`config.mk`:
```
export PLATFORM = ihp-sg13g2
export DESIGN_NAME = instruction_prefetch_buffer
export DESIGN_NICKNAME = d
export VERILOG_FILES = /design/src/rtl/instruction_prefetch_buffer_pkg.sv /design/src/rtl/instruction_prefetch_buffer_fifo.sv /design/src/rtl/instruction_prefetch_buffer.sv
export SDC_FILE = /design/constraint.sdc
export NUM_CORES = 1
export LEC_CHECK = 0
export CAP_MARGIN = 20
export CORE_MARGIN = 22
export CORE_UTILIZATION = 50
export CTS_CLUSTER_DIAMETER = 40
export CTS_CLUSTER_SIZE = 4
export DETAILED_ROUTE_END_ITERATION = 8
export DONT_BUFFER_PORTS = 1
export PLACE_DENSITY = 0.8
export SLEW_MARGIN = 30
export SYNTH_ARGS = -nofsm -noshare
export SYNTH_HDL_FRONTEND = slang
export SYNTH_HIERARCHICAL = 1
export SYNTH_SLANG_ARGS = --single-unit
export TNS_END_PERCENT = 10
```
`constraint.sdc`:
```
create_clock -name clk -period 3.15 [get_ports clk]
set_input_delay 0.1575 -clock clk [delete_from_list [all_inputs] [get_ports clk]]
set_output_delay 0.1575 -clock clk [all_outputs]
set_load 0.05 [all_outputs]
```
`src/rtl/instruction_prefetch_buffer_pkg.sv`:
```
`default_nettype none
// ============================================================================
// Module      : instruction_prefetch_buffer_pkg
// Description : Shared types and constants for the instruction prefetcher.
//               uint32_t        - 32-bit word/address type
//               PREFETCH_WORD_BYTES - byte stride between consecutive words
//               word_align()    - forces an address onto a word boundary
// Revision    : 1.0 - initial release
// ============================================================================
package instruction_prefetch_buffer_pkg;

    typedef logic [31:0] uint32_t;

    // Byte distance between consecutive instruction words.
    localparam int unsigned PREFETCH_WORD_BYTES = 4;

    // Every memory read fetches a full word.
    localparam logic [3:0] PREFETCH_BYTEENABLE = 4'hF;

    // Byte-offset bits of a CPU address carry no meaning for word fetches.
    function automatic uint32_t word_align(input uint32_t addr);
        return {addr[31:2], 2'b00};
    endfunction

endpackage : instruction_prefetch_buffer_pkg
`default_nettype wire

```
`src/rtl/instruction_prefetch_buffer_fifo.sv`:
```
`default_nettype none
// ============================================================================
// Module      : prefetch_fifo
// Description : Synchronous DEPTH x 32 FIFO holding prefetched instruction
//               words. Push and pop may happen in the same cycle; flush wins
//               over a simultaneous push.
// Ports       : clk, rst        - clock, synchronous active-high reset
//               flush_i         - empty the FIFO at the next edge
//               push_i/push_data_i - write one word
//               pop_i           - discard the head word
//               count_o         - current occupancy (0..DEPTH)
//               head_data_o     - word at the head (valid when count_o > 0)
// Revision    : 1.0 - initial release
// ============================================================================
module prefetch_fifo #(
    parameter int DEPTH = 4
) (
    input  logic                     clk,
    input  logic                     rst,
    input  logic                     flush_i,
    input  logic                     push_i,
    input  logic [31:0]              push_data_i,
    input  logic                     pop_i,
    output logic [$clog2(DEPTH):0]   count_o,
    output logic [31:0]              head_data_o
);

    localparam int PW = $clog2(DEPTH);
    localparam int CW = PW + 1;

    logic [31:0]   mem_q [DEPTH];
    logic [PW-1:0] wr_ptr_q;
    logic [PW-1:0] rd_ptr_q;
    logic [CW-1:0] count_q;

    // Pointers wrap naturally because DEPTH is a power of two.
    always_ff @(posedge clk) begin
        if (rst || flush_i) begin
            wr_ptr_q <= '0;
            rd_ptr_q <= '0;
            count_q  <= '0;
        end else begin
            if (push_i) begin
                wr_ptr_q <= wr_ptr_q + PW'(1);
            end
            if (pop_i) begin
                rd_ptr_q <= rd_ptr_q + PW'(1);
            end
            count_q <= count_q + CW'(push_i) - CW'(pop_i);
        end
    end

    // Storage needs no reset: occupancy alone decides which entries are live.
    always_ff @(posedge clk) begin
        if (push_i && !flush_i && !rst) begin
            mem_q[wr_ptr_q] <= push_data_i;
        end
    end

    assign count_o     = count_q;
    assign head_data_o = mem_q[rd_ptr_q];

endmodule : prefetch_fifo
`default_nettype wire

```
`src/rtl/instruction_prefetch_buffer.sv`:
```
`default_nettype none
// ============================================================================
// Module      : instruction_prefetch_buffer
// Description : Sequential instruction prefetcher between an Avalon-MM
//               instruction host (CPU side) and the instruction memory bus.
//               Streams consecutive words ahead of the CPU into a small FIFO
//               and flushes/restarts the stream on a non-sequential request.
// Ports       : clk, rst              - clock, synchronous active-high reset
//               cpu_address/cpu_read  - CPU word fetch request
//               cpu_waitrequest       - combinational stall to the CPU
//               cpu_readdata/valid    - returned instruction, 1 cycle after hit
//               mem_address/mem_read  - registered memory read request
//               mem_byteenable        - always all bytes
//               mem_waitrequest       - memory stall
//               mem_readdata/valid    - in-order memory responses
// Revision    : 1.0 - initial release
// ============================================================================
module instruction_prefetch_buffer
    import instruction_prefetch_buffer_pkg::*;
#(
    parameter int          DEPTH    = 4,
    parameter logic [31:0] RESET_PC = 32'h0000_0000
) (
    input  logic        clk,
    input  logic        rst,

    input  logic [31:0] cpu_address,
    input  logic        cpu_read,
    output logic        cpu_waitrequest,
    output logic [31:0] cpu_readdata,
    output logic        cpu_readdatavalid,

    output logic [31:0] mem_address,
    output logic [3:0]  mem_byteenable,
    output logic        mem_read,
    input  logic        mem_waitrequest,
    input  logic [31:0] mem_readdata,
    input  logic        mem_readdatavalid
);

    localparam int      CW       = $clog2(DEPTH) + 1;
    // Headroom so the occupancy sum can never wrap before the compare.
    localparam int      SW       = CW + 2;
    localparam logic [SW-1:0] DEPTH_S  = SW'(DEPTH);
    localparam uint32_t WORD_INC = uint32_t'(PREFETCH_WORD_BYTES);

    // ------------------------------------------------------------------
    // State
    // ------------------------------------------------------------------
    uint32_t       head_addr_q, head_addr_d;
    uint32_t       fill_addr_q, fill_addr_d;
    logic [CW-1:0] pending_q,   pending_d;
    logic [CW-1:0] discard_q,   discard_d;
    logic          mem_read_q,  mem_read_d;
    uint32_t       mem_address_q, mem_address_d;
    uint32_t       rdata_q,     rdata_d;
    logic          rvalid_q,    rvalid_d;

    // ------------------------------------------------------------------
    // Combinational decode
    // ------------------------------------------------------------------
    logic [CW-1:0] fifo_count;
    uint32_t       fifo_head;

    logic          addr_match;
    logic          mem_held;
    logic          mem_accept;
    logic          hit;
    logic          redirect;
    logic          rsp_keep;
    logic          rsp_drop;
    logic [CW-1:0] pending_after_rsp;
    logic [CW-1:0] discard_after_rsp;
    logic [CW-1:0] count_next;
    logic [SW-1:0] occupancy_next;
    uint32_t       target_addr;

    // Byte-offset bits of the CPU address are deliberately ignored.
    logic [1:0]    w_unused_addr_lsbs;
    assign w_unused_addr_lsbs = cpu_address[1:0];

    assign addr_match  = (cpu_address[31:2] == head_addr_q[31:2]);
    assign mem_held    = mem_read_q && mem_waitrequest;
    assign mem_accept  = mem_read_q && !mem_waitrequest;
    assign hit         = cpu_read && addr_match && (fifo_count != '0);
    // A held request must keep its address, so a redirect waits until the
    // memory takes it; that read then counts as stale.
    assign redirect    = cpu_read && !addr_match && !mem_held;
    assign rsp_drop    = mem_readdatavalid && (discard_q != '0);
    assign rsp_keep    = mem_readdatavalid && (discard_q == '0);
    assign target_addr = word_align(cpu_address);

    always_comb begin
        pending_after_rsp = pending_q - CW'(rsp_keep);
        discard_after_rsp = discard_q - CW'(rsp_drop);

        count_next    = fifo_count;
        pending_d     = pending_q;
        discard_d     = discard_q;
        head_addr_d   = head_addr_q;
        fill_addr_d   = fill_addr_q;
        mem_read_d    = 1'b0;
        mem_address_d = mem_address_q;
        rvalid_d      = hit;
        rdata_d       = hit ? fifo_head : rdata_q;

        if (redirect) begin
            // Everything already in flight becomes stale, including a read
            // the memory accepts in this very cycle.
            count_next  = '0;
            pending_d   = '0;
            discard_d   = discard_after_rsp + pending_after_rsp + CW'(mem_accept);
            head_addr_d = target_addr;
            fill_addr_d = target_addr;
        end else begin
            count_next  = fifo_count + CW'(rsp_keep) - CW'(hit);
            pending_d   = pending_after_rsp + CW'(mem_accept);
            discard_d   = discard_after_rsp;
            if (hit) begin
                head_addr_d = head_addr_q + WORD_INC;
            end
            if (mem_accept) begin
                fill_addr_d = fill_addr_q + WORD_INC;
            end
        end

        // Budget covers buffered, kept, stale and the read about to issue.
        occupancy_next = SW'(count_next) + SW'(pending_d) + SW'(discard_d);

        if (mem_held) begin
            mem_read_d    = 1'b1;
            mem_address_d = mem_address_q;
        end else if (occupancy_next < DEPTH_S) begin
            mem_read_d    = 1'b1;
            mem_address_d = fill_addr_d;
        end
    end

    // ------------------------------------------------------------------
    // Registers
    // ------------------------------------------------------------------
    always_ff @(posedge clk) begin
        if (rst) begin
            head_addr_q   <= RESET_PC;
            fill_addr_q   <= RESET_PC;
            pending_q     <= '0;
            discard_q     <= '0;
            mem_read_q    <= 1'b0;
            mem_address_q <= '0;
            rdata_q       <= '0;
            rvalid_q      <= 1'b0;
        end else begin
            head_addr_q   <= head_addr_d;
            fill_addr_q   <= fill_addr_d;
            pending_q     <= pending_d;
            discard_q     <= discard_d;
            mem_read_q    <= mem_read_d;
            mem_address_q <= mem_address_d;
            rdata_q       <= rdata_d;
            rvalid_q      <= rvalid_d;
        end
    end

    // ------------------------------------------------------------------
    // Word buffer
    // ------------------------------------------------------------------
    prefetch_fifo #(
        .DEPTH       (DEPTH)
    ) u_fifo (
        .clk         (clk),
        .rst         (rst),
        .flush_i     (redirect),
        .push_i      (rsp_keep),
        .push_data_i (mem_readdata),
        .pop_i       (hit),
        .count_o     (fifo_count),
        .head_data_o (fifo_head)
    );

    // ------------------------------------------------------------------
    // Outputs
    // ------------------------------------------------------------------
    assign cpu_waitrequest   = rst || !hit;
    assign cpu_readdata      = rdata_q;
    assign cpu_readdatavalid = rvalid_q;
    assign mem_address       = mem_address_q;
    assign mem_read          = mem_read_q;
    assign mem_byteenable    = PREFETCH_BYTEENABLE;

endmodule : instruction_prefetch_buffer
`default_nettype wire

```
==> results of run 1 <==
==> worst max-delay path, cell delays in order, from the launching register on <==
cell           delay (ns)
dfrbpq_1             0.23
xor2_1               0.14
nor4_1               0.16
nand4_1              0.32
nor2_1               0.11
a21o_1               0.20
inv_1                0.17
buf_1                0.18
buf_1                0.15
buf_1                0.16
buf_1                0.18
nand2_1              0.10
a21oi_1              0.06
dlygate4sd3_1        0.38
==> per-stage QoR <==
stage / total power [uW] / cells / cell area, um2 / setup WS [ns]
floorplan: 7560 / 1521 / 27000 / 1.05
global placement: 7720 / 1500 / 26500 / 0.561
detailed placement: 7780 / 1500 / 26500 / 0.559
CTS: 13900 / 1682 / 32100 / 0.568
global route: 14300 / 1696 / 32200 / 0.351
finish: 13900 / 1696 / 32200 / 0.515
==> state kept, by name, summed over array words and instances, names as in the netlist, 2 cells and up, named ones only <==
signal and count:
u_fifo/rd_ptr_q 2, u_fifo/count_o 3, discard_q 3, head_addr_q 30, cpu_readdata 32, mem_address 32
u_fifo/mem_q 128, pending_q 3, u_fifo/wr_ptr_q 2, fill_addr_q 32
==> logic make-up (layout without fill, tap and decap cells) <==
logic type | after synthesis | in the layout | synth area share (%)
AO/OA/AOI/OAI | 186 | 186 | 7.16
XOR/XNOR | 73 | 73 | 4.23
buffers and inverters | 139 | 314 | 5.20
flip-flops | 271 | 271 | 53.0
multiplexers | 199 | 199 | 17.0
other | 2 | 275 | 0.0580
AND/OR/NAND/NOR | 378 | 378 | 13.3
==> worst min-delay path by stage <==
stage                   startpoint              end  slack [ns]  cells after the start
global placement    fill_addr_q[0]   fill_addr_q[0]        0.26                      1
floorplan           fill_addr_q[0]   fill_addr_q[0]        0.25                      1
detailed placement  fill_addr_q[1]   fill_addr_q[1]        0.27                      1
finish                         rst   fill_addr_q[0]       -0.04                      2
CTS                            rst  mem_address[16]        0.02                      2
global route                   rst  mem_address[14]        0.03                      2
==> per-layer routing <==
metal	up-vias	track usage, %	routed length, um
Metal1	5198	-	-
Metal2	4894	24.6	28600
Metal3	326	13.6	21600
Metal4	2	0.283	2220
Metal5	-	0	24
==> synthesized netlist by cell type <==
master	count	area, um2
buf_1	67	486
buf_2	19	172
nor4_2	6	131
and4_1	7	102
buf_8	10	236
nor2_2	1	10.9
mux4_1	32	1220
and2_1	32	290
a221oi_1	9	131
dfrbpq_1	271	13300
o21ai_1	48	435
or4_1	1	14.5
a22oi_1	18	195
tiehi	2	14.5
nor2b_1	52	472
buf_4	6	87.1
nor3_1	18	163
nand2b_1	7	63.5
buf_16	3	136
nand3_1	19	172
nand3b_1	3	38.1
a21oi_1	104	943
nand2_1	129	936
nor2b_2	1	12.7
nand4_1	19	207
nor2_1	53	385
nand2_2	2	21.8
xnor2_1	28	406
a21o_1	7	88.9
inv_1	34	185
nor4_1	14	152
xor2_1	45	653
nor3_2	2	32.7
or2_1	4	36.3
and3_1	7	88.9
mux2_1	167	3030
or3_1	1	12.7
==> cell type report <==
| class | instances | area [um2] |
|---|---|---|
| Timing Repair Buffer | 166 | 1820 |
| Inverter | 34 | 185 |
| Clock buffer | 97 | 4380 |
| Multi-Input combinational cell | 836 | 10400 |
| Clock inverter | 17 | 99.8 |
| Tie cell | 275 | 2000 |
| Sequential cell | 271 | 13300 |
| Fill cell | 2147 | 17700 |
==> power by group through the flow <==
stage	registers (uW)	logic [uW]	clock network [uW]
after floorplan	6030	1530	0
after global placement	6130	1590	0
after detailed placement	6160	1620	0
after CTS	6140	1740	5990
after global routing	6200	1910	6160
final	6140	1770	5980
==> impl_metrics.ini, run 1 <==
[final_layout]
layout_common_cells = 275 x tiehi, 271 x dfrbpq_1, 167 x mux2_1, 129 x nand2_1, 104 x a21oi_1
diodes = 0
finalNetCount = 1743
drive_above_1_share_pct = 6.72
area_growth_pct = 28.6
mostFrequentLayoutCell = tiehi
final_util_pct = 64.6

[routing]
wl_per_cell_um = 30.9
via_per_inst = 6.14
route.detailed.drc = 0
route.final.wire_length_um = 52400
ant_nets = 0
drtIter0Drc = 670
vias = 10400
dr.pass1.iters = 5

[timing]
maxSlewHeadroom_pct = 82.0
fmax_mhz = 379
slew_violations = 0
drv_fanout = 1
hold_violations = 34
period_share_pct = 83.7
rsz0062_at_grt = false
worstMarginPinSlew_ns = 0.450
holdWs_ns = -0.0408
setup_viol_count_final = 0
period_minus_slack_ns = 2.64
finClkSkew_ns = 0.0117
fin_tns_setup_ns = 0

[setup_path]
worst-r2r-setup-slack_ns = 0.51
reg2reg_depth = 13
criticalPathCategory = flop to flop
start_kind = flop
crit_path_end_kind = flop
critPathLaunch = head_addr_q[5]
crit_required_ns = 3.42
crit_path_end = head_addr_q[15]
r2r-start = head_addr_q[5]
crit_fanout = 8
arrival_ns = 2.91
worstReg2RegEnd = head_addr_q[15]

[yosys]
synth_cell_types = 37
ys_seq_area_share_pct = 53.0
yosysWarnings = 4
syn_area_um2 = 25000
ys_ff_latch = 271
syn_inst = 1248
avgSynthCellArea_um2 = 20.1

[floorplan]
tapCellCount = 0
initial_utilization_pct = 50.2
dieWidth_um = 268
ios = 140
die_h_um = 268
row_count = 59
core_um2 = 49900
dieArea_um2 = 71700

[grt]
overflow = 0
grt_pass1_wl_um = 78200
grt_start_max_net_pins = 59
grt_antenna_before_repair = 0
track_usage_pct = 9.33
grt_pass1_vias = 10500

[clock_tree]
htreeDepth = 4
clock_tree.buffer_depth = 3
clock_latency_ns = 0.39
clk_pin_slew_ns = 0.02
clk_root_buffer_cell = buf_8
ctsResizeCount = 0
cts_tree = built
cts.sinks = 271
cts_setup_buffers = 0
cts_made_buffers = 90
ctsHoldBuffers = 68

[power_and_ir_drop]
internal_power_uw = 11000
power.density_nw_per_um2 = 431
leakagePower_uw = 1.40
pwr-share-clk_pct = 43.0
irDropWorstVdd_v = 0.00738
power.switching_uw = 2850
p_sw_share_pct = 20.5
combinationalPowerShare_pct = 12.8
power_frac_seq_pct = 44.2

[placed_design]
gp_congestion = 0.530
dp_hpwl_um = 34200
io_buffer_count = 0

[flow_run]
cap_violations = 0

[min_path]
hold_path.class = input port to flop

[outcome]
violations = negative hold slack, max-fanout violations
status = complete, but fails checks
(Power assumes the default switching activity.)
==> run 2, diff against run 1 <==
- clock period: 3.15 -> 2.6 ns (I/O delays scaled with it)
==> run 2 against run 1 <==
Effect of this change: the run ends with max-fanout violations unresolved; wire length is 1.0% higher; register-to-register slack worse by 0.33 ns; highest routed layer is now Metal4; maximum frequency is 9.3% higher; clock power is 22% higher; total power is 22% higher; clock skew is 0.0033 ns higher; combinational power is 23% higher; clock-buffer cell count stayed put; global-route usage hardly changed.
==> impl_metrics.ini, run 2 (same netlist as run 1, synthesis figures left out) <==
[power_and_ir_drop]
power_uw = 16900
power_frac_seq_pct = 44.1
pwr-share-clk_pct = 43.1
power.density_nw_per_um2 = 521
combinationalPowerShare_pct = 12.9
p_sw_share_pct = 20.6
power.switching_uw = 3480
leakagePower_uw = 1.39
internal_power_uw = 13400
irDropWorstVdd_v = 0.0131

[timing]
fin_tns_setup_ns = 0
period_minus_slack_ns = 2.41
worst_slack_ns = 0.189
fmax_mhz = 415
holdWs_ns = 0.0152
maxSlewHeadroom_pct = 82.2
setup_viol_count_final = 0
slew_violations = 0
hold_violations = 0
drv_fanout = 1
worstMarginPinSlew_ns = 0.447
period_share_pct = 92.7
finClkSkew_ns = 0.0150

[floorplan]
core_um2 = 49900
ios = 140
initial_utilization_pct = 50.2
tapCellCount = 0
dieArea_um2 = 71700
die_h_um = 268
dieWidth_um = 268
row_count = 59

[placed_design]
dp_hpwl_um = 33800
io_buffer_count = 0
gp_congestion = 0.528
dp_worst_setup_slack_ns = 0.130

[final_layout]
diodes = 0
largest_register_ffs = 128
largest_register = u_fifo/mem_q
finalNetCount = 1759
drive_above_1_share_pct = 7.54
layout_common_cells = 275 x tiehi, 271 x dfrbpq_1, 167 x mux2_1, 129 x nand2_1, 104 x a21oi_1
mostFrequentLayoutCell = tiehi
area_growth_pct = 29.3

[routing]
wl_per_cell_um = 30.9
via_per_inst = 6.10
route.detailed.drc = 0
route.final.wire_length_um = 52900
dr.pass1.iters = 5
vias = 10400
ant_nets = 0
drtIter0Drc = 569

[clock_tree]
clk_pin_slew_ns = 0.02
clock_latency_ns = 0.40
cts_made_buffers = 90
clock_tree.buffer_depth = 3
cts.sinks = 271
clk_root_buffer_cell = buf_8
cts_tree = built
htreeDepth = 4

[grt]
grt_pass1_vias = 10600
grt_antenna_before_repair = 0
track_usage_pct = 9.36
grt_pass1_wl_um = 78400
overflow = 0
grt_start_max_net_pins = 72

[outcome]
status = complete, but fails checks
violations = max-fanout violations

[setup_path]
crit_required_ns = 2.87
r2r-start = head_addr_q[5]
start_kind = flop
arrival_ns = 2.68
crit_fanout = 7
criticalPathCategory = flop to flop
crit_path_end_kind = flop
critPathLaunch = head_addr_q[5]

[min_path]
min-delay-start = mem_readdatavalid
hold_path.class = input port to flop

[flow_run]
cap_violations = 0
run 2: cell types whose count changed in the layout (fill, tap and decap cells not counted), sizes merged:
| cell | change |
|---|---|
| buf | +14 |
| dlygate4sd3 | +2 |
| inv | -2 |
run 2: path summary, 6_finish.rpt:
path / cells after the start / to / slack [ns]
setup reg to reg: 13 / u_fifo/mem_q[1][12] / 0.19
setup / recovery: 13 / u_fifo/mem_q[1][12] / 0.19
hold reg to reg: 1 / fill_addr_q[0] / 0.28
hold / removal: 5 / discard_q[0] / 0.02
run 2: worst max-delay path: stages, from the launching register on:
cell,delay [ns]
dfrbpq_1,0.21
xor2_1,0.14
nor4_1,0.18
nand4_1,0.15
buf_2,0.13
buf_1,0.07
nor2_1,0.06
a21o_1,0.15
inv_1,0.09
buf_1,0.16
nor2_2,0.14
nand3_1,0.39
buf_1,0.24
mux2_1,0.18
run 2: layer usage:
| layer | wire length (um) | share of wire (%) | GRT usage, % |
|---|---|---|---|
| Metal5 | 0 | 0 | 0 |
| Metal2 | 29300 | 55 | 24.4 |
| Metal3 | 21900 | 41 | 13.9 |
| Metal4 | 1660 | 3.1 | 0.349 |
run 2: cell type report:
type	instances	area, um2
multi-input combinational	836	10400
tie	275	2000
clock buffer	97	4380
inverter	34	185
timing repair buffer	182	2000
clock inverter	15	92.5
sequential	271	13300
fill	2131	17500
run 2: power by group through the flow:
stage	Combinational (uW)	Clock (uW)	Sequential, uW
final	2170	7270	7440
after global routing	2340	7490	7510
after CTS	2130	7280	7450
after detailed placement	1980	0	7460
after global placement	1930	0	7430
after floorplan	1850	0	7300
run 2: timing repair:
| item | CTS | global route |
|---|---|---|
| setup buffers | 0 | 2 |
| hold endpoints to repair | 240 | 0 |
| hold buffers | 70 | 0 |
| resized for setup | 0 | 1 |
| setup endpoints to repair | 0 | 9 |
run 2: metrics by stage:
step	cell area [um2]	instances	util, %
floorplan	27000	1521	-
global route	32400	1710	64.9
CTS	32200	1688	64.6
detailed placement	26600	1506	53.3
global placement	26600	1506	53.3
finish	32400	1710	64.9
==> run 3, diff against run 2 <==
- ABC_AREA: unset -> 1
==> run 3 against run 2 <==
Effect of this change: the flow still finishes with violations (max-fanout violations); synthesized cell count rose by 24%; non-clock buffer count up 57; critical endpoint is now mem_address[31]; cell count increased by 22%; highest routed layer is now Metal5.
==> impl_metrics.ini, run 3 <==
[outcome]
status = complete, but fails checks
violations = max-fanout violations

[final_layout]
area_growth_pct = 32.1
mostFrequentLayoutCell = tiehi
layout_common_cells = 275 x tiehi, 269 x dfrbpq_1, 253 x nand2_1, 234 x o21ai_1, 177 x inv_1
largest_register = u_fifo/mem_q
seq_area_um2 = 13300
drive_above_1_share_pct = 8.84
stdcell_count = 2081
finalNetCount = 2127
multi_input_area_um2 = 9060
diodes = 0
fillers = 2144
largest_register_ffs = 128

[grt]
grt_antenna_before_repair = 0
grt_pass1_vias = 11700
track_usage_pct = 9.72
grt_pass1_wl_um = 80000
grt_start_max_net_pins = 65
overflow = 0

[min_path]
hold_path.class = input port to flop
min-delay-start = cpu_address[9]

[routing]
wl_per_cell_um = 25.5
vias = 12200
ant_nets = 0
route.final.wire_length_um = 53100
drtIter0Drc = 924
via_per_inst = 5.87
route.detailed.drc = 0
dr.pass1.iters = 6

[yosys]
ys_seq_area_share_pct = 54.4
netlist_top_cells_count = 271 x dfrbpq_1, 261 x nand2_1, 234 x o21ai_1
yosysMostFrequentCell = dfrbpq_1
syn_inst = 1553
ys_ff_latch = 271
synthFlopType = dfrbpq_1
yosys.area.top_type = dfrbpq_1
avgSynthCellArea_um2 = 15.7
synth_top_area_share_pct = 54.4
synth_cell_types = 31
syn_area_um2 = 24400
yosysWarnings = 4
ys_top_cells_by_area = dfrbpq_1 54%, o21ai_1 8.7%, nand2_1 7.8%, a21oi_1 6.6%, inv_1 3.9%

[setup_path]
arrival_ns = 2.81
critPathLaunch = fill_addr_q[2]
worstReg2RegEnd = mem_address[31]
crit_fanout = 4
criticalPathCategory = flop to flop
r2r-start = fill_addr_q[2]
crit_path_end = mem_address[31]
worst-r2r-setup-slack_ns = 0.06
reg2reg_depth = 20
start_kind = flop
crit_required_ns = 2.87
crit_path_end_kind = flop

[placed_design]
gp_congestion = 0.508
placedCellCount = 1880
dp_hpwl_um = 36300
io_buffer_count = 0

[clock_tree]
cts.sinks = 271
cts_tree = built
htreeDepth = 4
clock_latency_ns = 0.40
clk_root_buffer_cell = buf_8
clk_pin_slew_ns = 0.02
cts_made_buffers = 92
clock_tree.buffer_depth = 3

[timing]
rsz0062_at_grt = true
fmax_mhz = 394
drv_fanout = 1
setup_viol_count_final = 0
period_share_pct = 97.7
slew_violations = 0
worstMarginPinSlew_ns = 0.370
maxSlewHeadroom_pct = 85.2
hold_violations = 0
period_minus_slack_ns = 2.54
holdWs_ns = 0.0319
finClkSkew_ns = 0.0139

[power_and_ir_drop]
leakagePower_uw = 1.29
power.density_nw_per_um2 = 522
irDropWorstVdd_v = 0.00794

[floorplan]
die_h_um = 265
row_count = 58
core_um2 = 48400
tapCellCount = 0
ios = 140
dieWidth_um = 265
dieArea_um2 = 70200
initial_utilization_pct = 50.4

[flow_run]
cap_violations = 0
[run 3: cell count changes after synthesis, moves of 30 or more]
| cell | before | now |
|---|---|---|
| o21ai_1 | 48 | 234 |
| a22oi_1 | 18 | 67 |
| nand2_1 | 129 | 261 |
| mux2_1 | 167 | 0 |
| mux4_1 | 32 | 0 |
| a21oi_1 | 104 | 177 |
| nor2_1 | 53 | 97 |
| xor2_1 | 45 | 10 |
| inv_1 | 34 | 173 |
| nor2b_1 | 52 | 9 |
| and2_1 | 32 | 2 |
[run 3: layout make-up]
type | count | area share [%]
Sequential cell | 271 | 41.2
Timing Repair Buffer | 239 | 7.51
Clock inverter | 18 | 0.366
Tie cell | 275 | 6.19
Inverter | 175 | 3.03
Clock buffer | 99 | 13.6
Multi-Input combinational cell | 1004 | 28.1
[run 3: through the flow]
step	area (um2)	setup TNS (ns)	utilization, %	worst slack [ns]	total power, uW
3_3_place_gp	26400	0	54.5	0.135	9260
3_5_place_dp	26400	0	54.6	0.0236	9370
2_1_floorplan	26400	0	-	0.0249	8730
5_1_grt	32200	-0.928	66.6	-0.101	17400
4_1_cts	32000	0	66.1	0.00371	16700
6_report	32200	0	66.6	0.0595	16800
[run 3: per-layer routing]
metal | up-vias | part of all wire, % | wire (um) | GRT usage, %
Metal1 | 6139 | - | - | -
Metal4 | 13 | 8.7 | 4590 | 1.26
Metal2 | 5451 | 51 | 26900 | 24.7
Metal5 | - | 0.079 | 42 | 0
Metal3 | 608 | 41 | 21600 | 14.3
[run 3: timing repair]
item                                    CTS  global route
endpoints found under the hold margin   211             0
hold buffers                             64             0
resized for setup                         0            32
setup buffers                             0             9
endpoints found under the setup margin    0            57
[run 3: worst min path at each step]
stage | to | cells past startpoint | slack, ns
2_1_floorplan | mem_read | 2 | 0.26
3_3_place_gp | mem_address[17] | 1 | 0.23
3_5_place_dp | mem_address[17] | 1 | 0.23
4_1_cts | fill_addr_q[9] | 4 | 0.005
5_1_grt | fill_addr_q[9] | 4 | 0.02
6_report | fill_addr_q[9] | 4 | 0.03
[run 3: critical path, stage by stage (launching register included)]
cell	delay, ns
dfrbpq_1	0.18
nand3_1	0.13
nor3_2	0.13
nand4_1	0.19
nor3_2	0.12
nand4_1	0.12
buf_2	0.11
nor3_2	0.12
nand4_1	0.17
buf_4	0.13
nor3_2	0.09
nand3_1	0.16
nor3_2	0.11
nand3_1	0.13
nor3_2	0.17
nand2_2	0.08
nand2_2	0.03
nand3_1	0.12
nand2_2	0.06
nor2b_2	0.04
nor2b_2	0.04
[run 3: power breakdown]
group | internal, uW | total [uW] | switching (uW)
logic | 902 | 2240 | 1340
registers | 6770 | 7330 | 560
clock network | 5400 | 7260 | 1860
total | 13100 | 16800 | 3760
[run 3: cell families after synthesis]
family / Yosys count / share of synthesized area (%)
AOI/OAI and AO/OA: 483 / 18.6
xor gates and xnor gates: 39 / 2.32
buffers and inverters: 276 / 8.77
DFF: 271 / 54.4
other: 2 / 0.0595
and+or+nand+nor: 482 / 15.9
